The PDK used here is ASAP7 with modified .lib files: the timing, capacitance and power values were changed, while the .lef, .gds and wire RC files are unchanged. All results below are for the modified .lib, and differ from what the original PDK gives.

`src/rtl/fetch_stage.sv`:
```
// Instruction fetch stage. It holds the fetch PC and issues in-order requests
// to a variable-latency instruction memory, with at most two requests in flight.
// Returned instructions are buffered in a two-entry queue whose head drives the
// IF/ID outputs. A redirect discards the queue and any in-flight responses.
module fetch_stage #(
  parameter logic [31:0] RESET_PC = 32'h0000_0000,
  parameter logic [31:0] NOP_INSN = 32'h0000_0013
) (
  input  logic        CLK,
  input  logic        RST,
  input  logic        stall_FD,
  input  logic        redirect,
  input  logic [31:0] redirect_pc,
  output logic        imem_req,
  output logic [31:0] imem_addr,
  input  logic        imem_gnt,
  input  logic        imem_rvalid,
  input  logic [31:0] imem_rdata,
  output logic [31:0] PC_IF,
  output logic [31:0] IDATA_IF,
  output logic [31:0] PC4_IF,
  output logic        valid_IF
);

  logic [31:0] fetch_pc_q, fetch_pc_d;
  logic [31:0] resp_pc_q,  resp_pc_d;
  logic [1:0]  inflight_q, inflight_d;
  logic [1:0]  drop_q,     drop_d;
  logic [1:0]  count_q,    count_d;
  logic [31:0] q_pc_q   [2];
  logic [31:0] q_pc_d   [2];
  logic [31:0] q_insn_q [2];
  logic [31:0] q_insn_d [2];

  logic        pop, grant, rsp, keep;
  logic [2:0]  credit;
  logic [1:0]  wr_idx;
  logic [31:0] target;

  // Handshake terms, issue credit and head-of-queue outputs
  always_comb begin
    valid_IF  = (count_q != 2'd0);
    pop       = valid_IF & ~stall_FD & ~redirect;
    // Slots already promised: queued entries plus outstanding requests,
    // less the entry leaving this cycle.
    credit    = {1'b0, inflight_q} + {1'b0, count_q} - {2'b00, pop};
    imem_req  = ~RST & ~redirect & (credit < 3'd2);
    imem_addr = fetch_pc_q;
    grant     = imem_req & imem_gnt;
    // A response with nothing outstanding is a protocol error and is ignored.
    rsp       = imem_rvalid & (inflight_q != 2'd0);
    keep      = rsp & (drop_q == 2'd0);
    wr_idx    = count_q - {1'b0, pop};
    target    = {redirect_pc[31:2], 2'b00};
    PC_IF     = valid_IF ? q_pc_q[0] : '0;
    PC4_IF    = valid_IF ? q_pc_q[0] + 32'd4 : '0;
    IDATA_IF  = valid_IF ? q_insn_q[0] : NOP_INSN;
  end

  // Next-state: PCs, credit counters and queue contents
  always_comb begin
    fetch_pc_d = fetch_pc_q;
    resp_pc_d  = resp_pc_q;
    drop_d     = drop_q;
    count_d    = count_q;
    q_pc_d     = q_pc_q;
    q_insn_d   = q_insn_q;
    inflight_d = inflight_q + {1'b0, grant} - {1'b0, rsp};
    if (grant) fetch_pc_d = fetch_pc_q + 32'd4;
    if (redirect) begin
      // Everything still outstanding belongs to the wrong path; the response
      // arriving this cycle is already consumed so it is not counted.
      count_d    = '0;
      fetch_pc_d = target;
      resp_pc_d  = target;
      drop_d     = inflight_q - {1'b0, rsp};
    end else begin
      if (rsp && (drop_q != 2'd0)) drop_d = drop_q - 2'd1;
      // Head sits at index 0; a pop shifts the second entry forward and a
      // push lands behind whatever remains after the pop.
      if (pop) begin
        q_pc_d[0]   = q_pc_q[1];
        q_insn_d[0] = q_insn_q[1];
      end
      if (keep) begin
        q_pc_d[wr_idx[0]]   = resp_pc_q;
        q_insn_d[wr_idx[0]] = imem_rdata;
        resp_pc_d           = resp_pc_q + 32'd4;
      end
      count_d = count_q + {1'b0, keep} - {1'b0, pop};
    end
  end

  // State registers with synchronous reset
  always_ff @(posedge CLK) begin
    if (RST) begin
      fetch_pc_q <= RESET_PC;
      resp_pc_q  <= RESET_PC;
      inflight_q <= '0;
      drop_q     <= '0;
      count_q    <= '0;
      q_pc_q     <= '{default: '0};
      q_insn_q   <= '{default: '0};
    end else begin
      fetch_pc_q <= fetch_pc_d;
      resp_pc_q  <= resp_pc_d;
      inflight_q <= inflight_d;
      drop_q     <= drop_d;
      count_q    <= count_d;
      q_pc_q     <= q_pc_d;
      q_insn_q   <= q_insn_d;
    end
  end

endmodule
```
`config.mk`:
```
export PLATFORM = asap7
export DESIGN_NAME = fetch_stage
export DESIGN_NICKNAME = d
export VERILOG_FILES = /design/src/rtl/fetch_stage.sv
export SDC_FILE = /design/constraint.sdc
export NUM_CORES = 1
export LEC_CHECK = 0
export BC_NLDM_LIB_FILES = /design/modified/asap7sc7p5t_AO_RVT_FF_nldm_211120.lib /design/modified/asap7sc7p5t_INVBUF_RVT_FF_nldm_220122.lib /design/modified/asap7sc7p5t_OA_RVT_FF_nldm_211120.lib /design/modified/asap7sc7p5t_SIMPLE_RVT_FF_nldm_211120.lib /design/modified/asap7sc7p5t_SEQ_RVT_FF_nldm_220123.lib
export BUFFER_PORTS_ARGS = -buffer_cell BUFx2_ASAP7_75t_R
export CORE_UTILIZATION = 62
export CORNER = BC
export CTS_CLUSTER_SIZE = 25
export DETAILED_ROUTE_END_ITERATION = 10
export PLACE_DENSITY = 0.89
export SLEW_MARGIN = 20
export SYNTH_ARGS = -nofsm -noshare
export SYNTH_HDL_FRONTEND = slang
export SYNTH_SLANG_ARGS = --single-unit
```
`constraint.sdc`:
```
# times in ps, capacitances in fF
create_clock -name CLK -period 550 [get_ports CLK]
set_input_delay 82.5 -clock CLK [delete_from_list [all_inputs] [get_ports CLK]]
set_output_delay 82.5 -clock CLK [all_outputs]
set_load 1 [all_outputs]
```
`asap7_excerpts/config.mk`:
```
# From asap7/config.mk (excerpt)
# The design's config.mk overrides what is set with ?=.
export DONT_USE_CELLS          = *x1p*_ASAP7* *xp*_ASAP7*
export DONT_USE_CELLS          += SDF* ICG*
export IO_PLACER_H             ?= M4
export IO_PLACER_V             ?= M5
export MIN_ROUTING_LAYER       ?= M2
export MIN_CLK_ROUTING_LAYER   ?= M4
export MAX_ROUTING_LAYER       ?= M7
```
`asap7_excerpts/tech.lef`:
```
# From asap7/lef/asap7_tech_1x_201209.lef (excerpt)
LAYER M2
  TYPE ROUTING ;
  DIRECTION HORIZONTAL ;
  WIDTH 0.018 ;
  PITCH 0.045 0.036 ;
END M2
LAYER M3
  TYPE ROUTING ;
  DIRECTION VERTICAL ;
  PITCH 0.036 ;
  WIDTH 0.018 ;
END M3
LAYER M4
  TYPE ROUTING ;
  DIRECTION HORIZONTAL ;
  PITCH 0.048 ;
  WIDTH 0.024 ;
END M4
LAYER M5
  TYPE ROUTING ;
  DIRECTION VERTICAL ;
  PITCH 0.048 ;
  WIDTH 0.024 ;
END M5
LAYER M6
  TYPE ROUTING ;
  DIRECTION HORIZONTAL ;
  PITCH 0.064 ;
  WIDTH 0.032 ;
END M6
LAYER M7
  TYPE ROUTING ;
  DIRECTION VERTICAL ;
  PITCH 0.064 ;
  WIDTH 0.032 ;
  TYPE ROUTING ;
  DIRECTION VERTICAL ;
END M7
# From asap7/lef/asap7sc7p5t_28_R_1x_220121a.lef (excerpt)
SITE asap7sc7p5t
  CLASS CORE ;
  SIZE 0.054 BY 0.270 ;
END asap7sc7p5t
```
`asap7_excerpts/setRC.tcl`:
```
# From asap7/setRC.tcl (excerpt)
# kohm/um and fF/um, for estimates until the routed wires are extracted.
set_layer_rc -layer M2 -resistance 4.62311E-02 -capacitance 1.84542E-01
set_layer_rc -layer M3 -resistance 3.63251E-02 -capacitance 1.53955E-01
set_layer_rc -layer M4 -resistance 2.03083E-02 -capacitance 1.89434E-01
set_layer_rc -layer M5 -resistance 1.93005E-02 -capacitance 1.71593E-01
set_layer_rc -layer M6 -resistance 1.18619E-02 -capacitance 1.76146E-01
set_layer_rc -layer M7 -resistance 1.25311E-02 -capacitance 1.47030E-01
set_wire_rc -signal -resistance 3.23151E-02 -capacitance 1.73323E-01
set_wire_rc -clock -resistance 5.13971E-02 -capacitance 1.44549E-01
```
`asap7_excerpts/modified/cells.lib`:
```
/* Modified .lib (not the original ASAP7 values) */
/* An excerpt, not the whole library; the values are the modified ones that the flow read. It holds,
   for a selection of cell families, the type with the most total area after synthesis. It also
   covers part of the worst setup path after synthesis. Some of that path's arcs have their delay
   table, with only the index points near the path's slews and loads. Further tables are examples,
   with their first few index points only. Units and nominal conditions, the same in each file, are
   given once. Everything else is left out. */
/* /design/modified/asap7sc7p5t_AO_RVT_FF_nldm_211120.lib (modified) */
library (asap7sc7p5t_AO_RVT_FF_nldm_211120) {
  delay_model : table_lookup;
  capacitive_load_unit (1,ff);
  leakage_power_unit : "1pW";
  time_unit : "1ps";
  voltage_unit : "1V";
  nom_voltage : 0.77;
  lu_table_template (delay_template_7x7_x1) {
    variable_1 : input_net_transition;
    variable_2 : total_output_net_capacitance;
  }
  cell (AOI21x1_ASAP7_75t_R) {
    area : 0.11664;
    leakage_power () {
      value : 71.0975;
    }
    pin (Y) {
      direction : output;
      function : "(!A1 * !B) + (!A2 * !B)";
      max_capacitance : 23.04;
      timing () {
        related_pin : "A1";
        timing_sense : negative_unate;
        timing_type : combinational;
        cell_rise (delay_template_7x7_x1) {
          index_1 ("5, 10, 20");
          index_2 ("0.36, 0.72, 1.44");
          values ( \
            "8.23603, 9.66603, 12.3907", \
            "9.53352, 11.1232, 13.8951", \
            "11.3087, 13.1392, 16.4072" \
          );
        }
      }
    }
    pin (A1) {
      direction : input;
      capacitance : 1.02903;
    }
    pin (A2) {
      direction : input;
      capacitance : 0.904509;
    }
    pin (B) {
      direction : input;
      capacitance : 1.03054;
    }
  }
}
/* /design/modified/asap7sc7p5t_INVBUF_RVT_FF_nldm_220122.lib (modified) */
library (asap7sc7p5t_INVBUF_RVT_FF_nldm_211120) {
  lu_table_template (delay_template_7x7_x1) {
    variable_1 : input_net_transition;
    variable_2 : total_output_net_capacitance;
  }
  cell (BUFx2_ASAP7_75t_R) {
    area : 0.0729;
    leakage_power () {
      value : 56.5361;
    }
    pin (Y) {
      direction : output;
      function : "A";
      max_capacitance : 92.16;
      timing () {
        related_pin : "A";
        timing_sense : positive_unate;
        timing_type : combinational;
        cell_fall (delay_template_7x7_x1) {
          index_1 ("5, 10, 20");
          index_2 ("2.88, 5.76");
          values ( \
            "16.0737, 20.0036", \
            "17.7625, 21.6622", \
            "20.9908, 24.8933" \
          );
        }
      }
    }
    pin (A) {
      direction : input;
      capacitance : 0.519338;
    }
  }
  cell (INVx1_ASAP7_75t_R) {
    area : 0.04374;
    leakage_power () {
      value : 27.0714;
    }
    pin (Y) {
      direction : output;
      function : "!A";
      max_capacitance : 46.08;
      timing () {
        related_pin : "A";
        timing_sense : negative_unate;
        timing_type : combinational;
        cell_rise (delay_template_7x7_x1) {
          index_1 ("5, 10, 20");
          index_2 ("0.72, 1.44, 2.88");
          values ( \
            "7.41321, 10.232, 15.7516", \
            "9.52282, 12.6323, 18.127", \
            "12.5083, 16.6386, 23.147" \
          );
        }
      }
    }
    pin (A) {
      direction : input;
      capacitance : 0.594833;
    }
  }
}
/* /design/modified/asap7sc7p5t_OA_RVT_FF_nldm_211120.lib (modified) */
library (asap7sc7p5t_OA_RVT_FF_nldm_211120) {
  lu_table_template (delay_template_7x7_x1) {
    variable_1 : input_net_transition;
    variable_2 : total_output_net_capacitance;
  }
  power_lut_template (power_template_7x7_x1) {
    variable_1 : input_transition_time;
    variable_2 : total_output_net_capacitance;
  }
  cell (OA211x2_ASAP7_75t_R) {
    area : 0.11664;
    leakage_power () {
      value : 116.462;
    }
    pin (Y) {
      direction : output;
      function : "(A1 * B * C) + (A2 * B * C)";
      max_capacitance : 92.16;
      timing () {
        related_pin : "A1";
        timing_sense : positive_unate;
        timing_type : combinational;
        cell_rise (delay_template_7x7_x1) {
          index_1 ("5, 10");
          index_2 ("1.44, 2.88");
          values ( \
            "18.1975, 20.9089", \
            "19.532, 22.1534" \
          );
        }
      }
      internal_power () {
        related_pin : "C";
        when : "(!A1 * A2 * B)";
        rise_power (power_template_7x7_x1) {
          index_1 ("5, 10, 20");
          index_2 ("1.44, 2.88");
          values ( \
            "0.328945, 0.337544", \
            "0.325894, 0.334202", \
            "0.322108, 0.329127" \
          );
        }
      }
    }
    pin (A1) {
      direction : input;
      capacitance : 0.557401;
    }
    pin (A2) {
      direction : input;
      capacitance : 0.587532;
    }
    pin (B) {
      direction : input;
      capacitance : 0.450128;
    }
    pin (C) {
      direction : input;
      capacitance : 0.460679;
    }
  }
}
/* /design/modified/asap7sc7p5t_SIMPLE_RVT_FF_nldm_211120.lib (modified) */
library (asap7sc7p5t_SIMPLE_RVT_FF_nldm_250407) {
  lu_table_template (delay_template_7x7) {
    variable_1 : input_net_transition;
    variable_2 : total_output_net_capacitance;
  }
  power_lut_template (power_template_7x7) {
    variable_1 : input_transition_time;
    variable_2 : total_output_net_capacitance;
  }
  cell (AND2x2_ASAP7_75t_R) {
    area : 0.08748;
    pin (Y) {
      direction : output;
      function : "(A * B)";
      max_capacitance : 92.16;
      timing () {
        related_pin : "B";
        timing_sense : positive_unate;
        timing_type : combinational;
        cell_rise (delay_template_7x7) {
          index_1 ("10, 20");
          index_2 ("1.44, 2.88");
          values ( \
            "15.8473, 18.3228", \
            "18.4873, 20.9615" \
          );
        }
      }
    }
    pin (A) {
      direction : input;
      capacitance : 0.644701;
    }
    pin (B) {
      direction : input;
      capacitance : 0.657793;
    }
  }
  cell (AND3x1_ASAP7_75t_R) {
    area : 0.08748;
    cell_leakage_power : 36.1101;
    leakage_power () {
      value : 36.1101;
    }
    pin (Y) {
      direction : output;
      function : "(A * B * C)";
      max_capacitance : 46.08;
    }
    pin (A) {
      direction : input;
      capacitance : 0.744787;
    }
    pin (B) {
      direction : input;
      capacitance : 0.69819;
    }
    pin (C) {
      direction : input;
      capacitance : 0.735775;
    }
  }
  cell (NAND2x1_ASAP7_75t_R) {
    area : 0.08748;
    cell_leakage_power : 75.2135;
    leakage_power () {
      value : 75.2135;
    }
    pin (Y) {
      direction : output;
      function : "(!A) + (!B)";
      max_capacitance : 46.08;
      timing () {
        related_pin : "A";
        timing_sense : negative_unate;
        timing_type : combinational;
        cell_rise (delay_template_7x7) {
          index_1 ("5, 10");
          index_2 ("0.72, 1.44, 2.88");
          values ( \
            "9.07328, 11.4159, 15.9697", \
            "10.991, 13.3476, 17.9324" \
          );
        }
      }
    }
    pin (A) {
      direction : input;
      capacitance : 0.981872;
    }
    pin (B) {
      direction : input;
      capacitance : 0.9833;
    }
  }
  cell (NOR2x1_ASAP7_75t_R) {
    area : 0.08748;
    cell_leakage_power : 41.2856;
    leakage_power () {
      value : 41.2856;
    }
    pin (Y) {
      direction : output;
      function : "(!A * !B)";
      max_capacitance : 46.08;
      timing () {
        related_pin : "A";
        timing_sense : negative_unate;
        timing_type : combinational;
        cell_rise (delay_template_7x7) {
          index_1 ("5, 10");
          index_2 ("0.72, 1.44");
          values ( \
            "7.41358, 9.47765", \
            "8.74522, 10.8752" \
          );
        }
      }
    }
    pin (A) {
      direction : input;
      capacitance : 0.936918;
    }
    pin (B) {
      direction : input;
      capacitance : 0.949603;
    }
  }
  cell (OR3x1_ASAP7_75t_R) {
    area : 0.08748;
    cell_leakage_power : 41.4998;
    leakage_power () {
      value : 41.4998;
    }
    pin (Y) {
      direction : output;
      function : "(A) + (B) + (C)";
      max_capacitance : 46.08;
      internal_power () {
        related_pin : "C";
        rise_power (power_template_7x7) {
          index_1 ("5, 10, 20");
          index_2 ("0.72, 1.44, 2.88");
          values ( \
            "0.274963, 0.283961, 0.291346", \
            "0.268118, 0.275273, 0.283748", \
            "0.261697, 0.268095, 0.275981" \
          );
        }
      }
    }
    pin (A) {
      direction : input;
      capacitance : 0.568715;
    }
    pin (B) {
      direction : input;
      capacitance : 0.533473;
    }
    pin (C) {
      direction : input;
      capacitance : 0.562253;
    }
  }
  cell (OR4x1_ASAP7_75t_R) {
    area : 0.10206;
    pin (Y) {
      direction : output;
      function : "(A) + (B) + (C) + (D)";
      max_capacitance : 46.08;
      timing () {
        related_pin : "C";
        timing_sense : positive_unate;
        timing_type : combinational;
        cell_fall (delay_template_7x7) {
          index_1 ("20, 40");
          index_2 ("1.44, 2.88");
          values ( \
            "48.2483, 55.6901", \
            "53.1202, 60.6553" \
          );
        }
      }
    }
    pin (A) {
      direction : input;
      capacitance : 0.571529;
    }
    pin (B) {
      direction : input;
      capacitance : 0.533871;
    }
    pin (C) {
      direction : input;
      capacitance : 0.532731;
    }
    pin (D) {
      direction : input;
      capacitance : 0.548485;
    }
  }
  cell (TIELOx1_ASAP7_75t_R) {
    area : 0.04374;
    cell_leakage_power : 1.1918;
    leakage_power () {
      value : 1.1918;
    }
    pin (L) {
      direction : output;
      function : "0";
    }
  }
  cell (XNOR2x2_ASAP7_75t_R) {
    area : 0.16038;
    cell_leakage_power : 155.909;
    leakage_power () {
      value : 155.909;
    }
    pin (Y) {
      direction : output;
      function : "(A * B) + (!A * !B)";
      max_capacitance : 92.16;
    }
    pin (A) {
      direction : input;
      capacitance : 1.03895;
    }
    pin (B) {
      direction : input;
      capacitance : 0.973766;
    }
  }
  cell (XOR2x2_ASAP7_75t_R) {
    area : 0.16038;
    pin (Y) {
      direction : output;
      function : "(A * !B) + (!A * B)";
      max_capacitance : 92.16;
      timing () {
        related_pin : "B";
        timing_sense : non_unate;
        timing_type : combinational;
        cell_rise (delay_template_7x7) {
          index_1 ("20, 40");
          index_2 ("1.44, 2.88, 5.76");
          values ( \
            "47.9154, 52.3489, 59.9056", \
            "55.4001, 59.8138, 67.3607" \
          );
        }
      }
    }
    pin (A) {
      direction : input;
      capacitance : 0.955993;
    }
    pin (B) {
      direction : input;
      capacitance : 1.03847;
    }
  }
}
/* /design/modified/asap7sc7p5t_SEQ_RVT_FF_nldm_220123.lib (modified) */
library (asap7sc7p5t_SEQ_RVT_FF_nldm_220123) {
  lu_table_template (delay_template_7x7) {
    variable_1 : input_net_transition;
    variable_2 : total_output_net_capacitance;
  }
  power_lut_template (passive_power_template_7x1) {
    variable_1 : input_transition_time;
  }
  cell (DFFHQNx1_ASAP7_75t_R) {
    area : 0.2916;
    leakage_power () {
      value : 150.698;
    }
    pin (QN) {
      direction : output;
      function : "IQN";
      max_capacitance : 46.08;
      timing () {
        related_pin : "CLK";
        timing_sense : non_unate;
        timing_type : rising_edge;
        cell_fall (delay_template_7x7) {
          index_1 ("5, 10");
          index_2 ("1.44, 2.88, 5.76");
          values ( \
            "55.473, 64.4265, 78.1595", \
            "57.8415, 66.7973, 80.5287" \
          );
        }
      }
    }
    pin (CLK) {
      direction : input;
      capacitance : 0.53245;
      internal_power () {
        when : "(!D * !QN)";
        fall_power (passive_power_template_7x1) {
          index_1 ("5, 10");
          values ( \
            "0.70804, 0.702325" \
          );
        }
      }
    }
    pin (D) {
      direction : input;
      capacitance : 0.633777;
    }
    ff (IQN,IQNN) {
      clocked_on : "CLK";
      next_state : "!D";
    }
  }
}
```
(results with the modified .lib)
# The excerpt's cells in the synthesized netlist
# cell_type count total_area_um2
set synth_cell_usage {}
lappend synth_cell_usage {DFFHQNx1 194 56.570}
lappend synth_cell_usage {OR3x1 144 12.597}
lappend synth_cell_usage {OA211x2 82 9.564}
lappend synth_cell_usage {BUFx2 128 9.331}
lappend synth_cell_usage {AOI21x1 78 9.098}
lappend synth_cell_usage {NOR2x1 104 9.098}
lappend synth_cell_usage {NAND2x1 91 7.961}
lappend synth_cell_usage {INVx1 113 4.943}
lappend synth_cell_usage {AND3x1 42 3.674}
lappend synth_cell_usage {AND2x2 30 2.624}
lappend synth_cell_usage {OR4x1 24 2.449}
lappend synth_cell_usage {XNOR2x2 9 1.443}
lappend synth_cell_usage {XOR2x2 9 1.443}
lappend synth_cell_usage {TIELOx1 1 0.044}
lappend synth_cell_usage {{types not in the excerpt (22)} 235 29.481}
lappend synth_cell_usage {total 1284 160.322}

# Worst setup path after synthesis, arc by arc
# Ideal clock, no wire load.
dict set report synth_launch {
  kind {reg2out}
  launch_clk_at_ps 0.0
}
# cell_type pins edges input_transition_ps output_load_fF arc_delay_ps
set synth_arcs {}
lappend synth_arcs {DFFHQNx1 CLK->QN rise->fall 0.0 4.64 70.4}
lappend synth_arcs {OR5x1 B->Y fall->fall 51.1 0.52 56.1}
lappend synth_arcs {BUFx2 A->Y fall->fall 17.3 4.42 22.2}
lappend synth_arcs {OR3x1 B->Y fall->fall 14.7 2.63 43.3}
lappend synth_arcs {OR4x1 C->Y fall->fall 28.1 2.83 57.4}
lappend synth_arcs {XOR2x2 B->Y fall->rise 33.5 0.66 50.6}
lappend synth_arcs {AND2x2 B->Y rise->rise 12.0 1.00 15.6}
dict set report synth_path_end {
  t_arrival_ps 315.6
  t_required_ps 467.5
  path_slack_ps 151.9
}

(results with the modified .lib)
==> run metrics <==
CTS Sinks=194; chip height=18.1 um; Setup WS pre-CTS=65.3 ps; CTS tree=done; buffers added on ports=195; combinational cell fraction of total power=8.9%; Mean Syn Cell Area=0.125 um^2; WL M3=around 1600 um; internal power=0.799 mW; startpoint type of the worst setup path=flip-flop; ant diodes=0; Die W=between 15 and 20 um; Slowest-stage cell, CP=DFFHQNx2; Final Power=1.12 mW; # setup viols final=0; status=finished clean; max frequency=1870 MHz; initial drt markers=466; Cell Chain, Critical Path=OR5x2 -> OR3x2 -> OR4x1 -> XOR2x2 -> AND2x2 -> BUFx2; synthesized area=160 um^2; remaining antenna violation count=0; Non-Filler Instances=1513; Final Critical Period=approximately 530 ps; # rows=59; boundary pin count=200; Max clock buf depth=2; Die ar.=around 330 um^2; fin. max-slew vios=0; Net Sw Frac=28.8%; Hold Path Class=input port to flip-flop; Hold Violations, Final=0; Detailed Place HPWL=2310 um; Pwr per Cell Area=6290 nW/um^2; crit path kind=flip-flop to output pin; first-pass detailed-route iteration total=6; CP arrival=452 ps; cell count after placement=1481; M2 WL=1260 um; Clock Power Share=~43%; R2R cell count=6; post-synthesis async set-or-reset flop share=0%; DRC=0; max-cap viol count=0; Worst-path clk slew=~23 ps; Critical path origin=q_pc_q[34]; worst r2r dst=q_insn_q[48]; share of cells above drive strength 1=34.6%; FF+latch count, synth=194; dominant synthesized flop cell=DFFHQNx1; Layout area overhead=11.3%; Top Usage Layer GRT=M2; setup ws final=15.9 ps; Worst setup EP type=output pin; Required @ worst endpoint=468 ps; total CTS buffers=17; Hold Buf Count CTS=0; CTS root buf=BUFx4; GRT Resource Usage Total=12.6%; wire length of the first global-routing pass=about 5500 um; Vias=12380; Max stage delay on crit path=84 ps; drt total wl=about 3500 um; Sw Pwr=0.324 mW; Tightest Pin Transition=257 ps; total congestion overflow=0; initial core utilization=62.8%; period utilization=97.1%; worst skew pair latency=66 ps; worst r2r src=count_q[0]; Slew headroom=roughly 20%; Peak VDD IR=2.83 mV; Routability Congestion=0.579; M2 global-route usage=32.2%; Flop pwr share=48.6%; cell count after synthesis=1284; Avg WL per Cell=2.29 um; commonest non-fill, non-tap cell in the layout=BUFx2; leakage power=around 94 nW; largest net degree at the start of global routing=99; maximum level of the CTS H-tree=4; CP Max Fanout=14; R2R Setup Slk=106 ps; Distinct cells, synth=36; vias in the first global route=roughly 11000; skew final=6.32 ps; GR Util M4=around 3.7%; RSZ-0062 raised after global routing=false; vias per cell=8.18; M3 Use GR=23.5%; setup TNS=0 ps; sequential fraction of the synthesis area=35.3%; commonest cells after routing, fill and taps aside=194 x BUFx2, 193 x DFFHQNx1, 143 x OR3x1; Ys Warns=1; final net count=1452; Core ar.=255 um^2; Setup crit end=PC4_IF[20]; M4 wire length=between 400 and 500 um
repair_timing:
action | 4_1_cts | 5_1_grt
endpoints found under the setup margin | 2 | 2
setup buffers | 0 | 0
gates resized for setup | 1 | 2
pin swaps | 0 | 1
metal layers:
layer	share of wire, %	vias up
M6	0	0
M7	0	-
M1	-	4701
M4	14	112
M3	47	968
M2	36	6599
M5	2.7	0
state kept, by name (all words and copies together) (netlist names):
name	count
q_pc_q	64
imem_addr	30
count_q	2
q_insn_q	64
resp_pc_q	30
drop_q	2
inflight_q	2
logic make-up (layout without fill, tap and decap cells):
group           after synthesis  count (layout)  share of synthesized area [%]
flops                       194             194                           35.3
buf+inv                     242             352                           8.99
xor+xnor                     21              21                           2.13
other cells                   1               2                         0.0273
compound gates              332             332                           25.5
simple gates                494             494                           28.1
how the worst min path moves through the flow:
stage / start / end / slack (ps) / depth (start not counted)
after floorplan: q_pc_q[5] / q_pc_q[37] / 63 / 2
after global placement: q_pc_q[9] / q_pc_q[41] / 64 / 2
after detailed placement: q_pc_q[9] / q_pc_q[41] / 64 / 2
after CTS: RST / imem_addr[2] / 27 / 2
after global routing: RST / imem_addr[2] / 24 / 2
final: imem_rdata[18] / q_insn_q[18] / 26 / 2
power by group through the flow:
stage                     registers [mW]  clock network (mW)  logic [mW]
final                              0.546               0.477       0.100
after global routing               0.546               0.493       0.104
after CTS                          0.546               0.478      0.0993
after detailed placement           0.563                   0      0.0989
after global placement             0.563                   0      0.0977
after floorplan                    0.559                   0      0.0785
synthesized netlist by cell type, types with 21 or more instances:
| cell type | instances | share of area [%] |
|---|---|---|
| DFFHQNx1 | 194 | 35 |
| OA21x2 | 21 | 1.3 |
| OA22x2 | 62 | 5.6 |
| BUFx2 | 128 | 5.8 |
| OA211x2 | 82 | 6.0 |
| AND2x2 | 30 | 1.6 |
| AND3x1 | 42 | 2.3 |
| AOI21x1 | 78 | 5.7 |
| NOR2x1 | 104 | 5.7 |
| INVx1 | 113 | 3.1 |
| OR4x1 | 24 | 1.5 |
| OR3x1 | 144 | 7.9 |
| NAND2x1 | 91 | 5.0 |
cell type report:
class                           count  area [um^2]
Tap cell                          118         3.44
Multi-Input combinational cell    847         89.3
Timing Repair Buffer              207         15.5
Clock inverter                     15         5.16
Tie cell                            2       0.0875
Inverter                          113         4.97
Fill cell                        1259         77.1
Sequential cell                   194         56.6
Clock buffer                       17         3.37
worst max-delay path, delay by kind of cell, from the launching register on:
kind / cells / cell delay (ps)
xor gates and xnor gates: 1 / 52
buffers and inverters: 1 / 13
DFF: 1 / 84
and+or+nand+nor: 4 / 233
stage by stage:
stage	util [%]	cell area (um^2)	hold WS [ps]
detailed placement	66.5	170	64.2
finish	69.8	178	25.8
global placement	66.5	170	63.7
global route	69.8	178	24.2
floorplan	-	160	62.6
CTS	69.8	178	26.6
No activity file was read; power rests on OpenSTA's default activity.
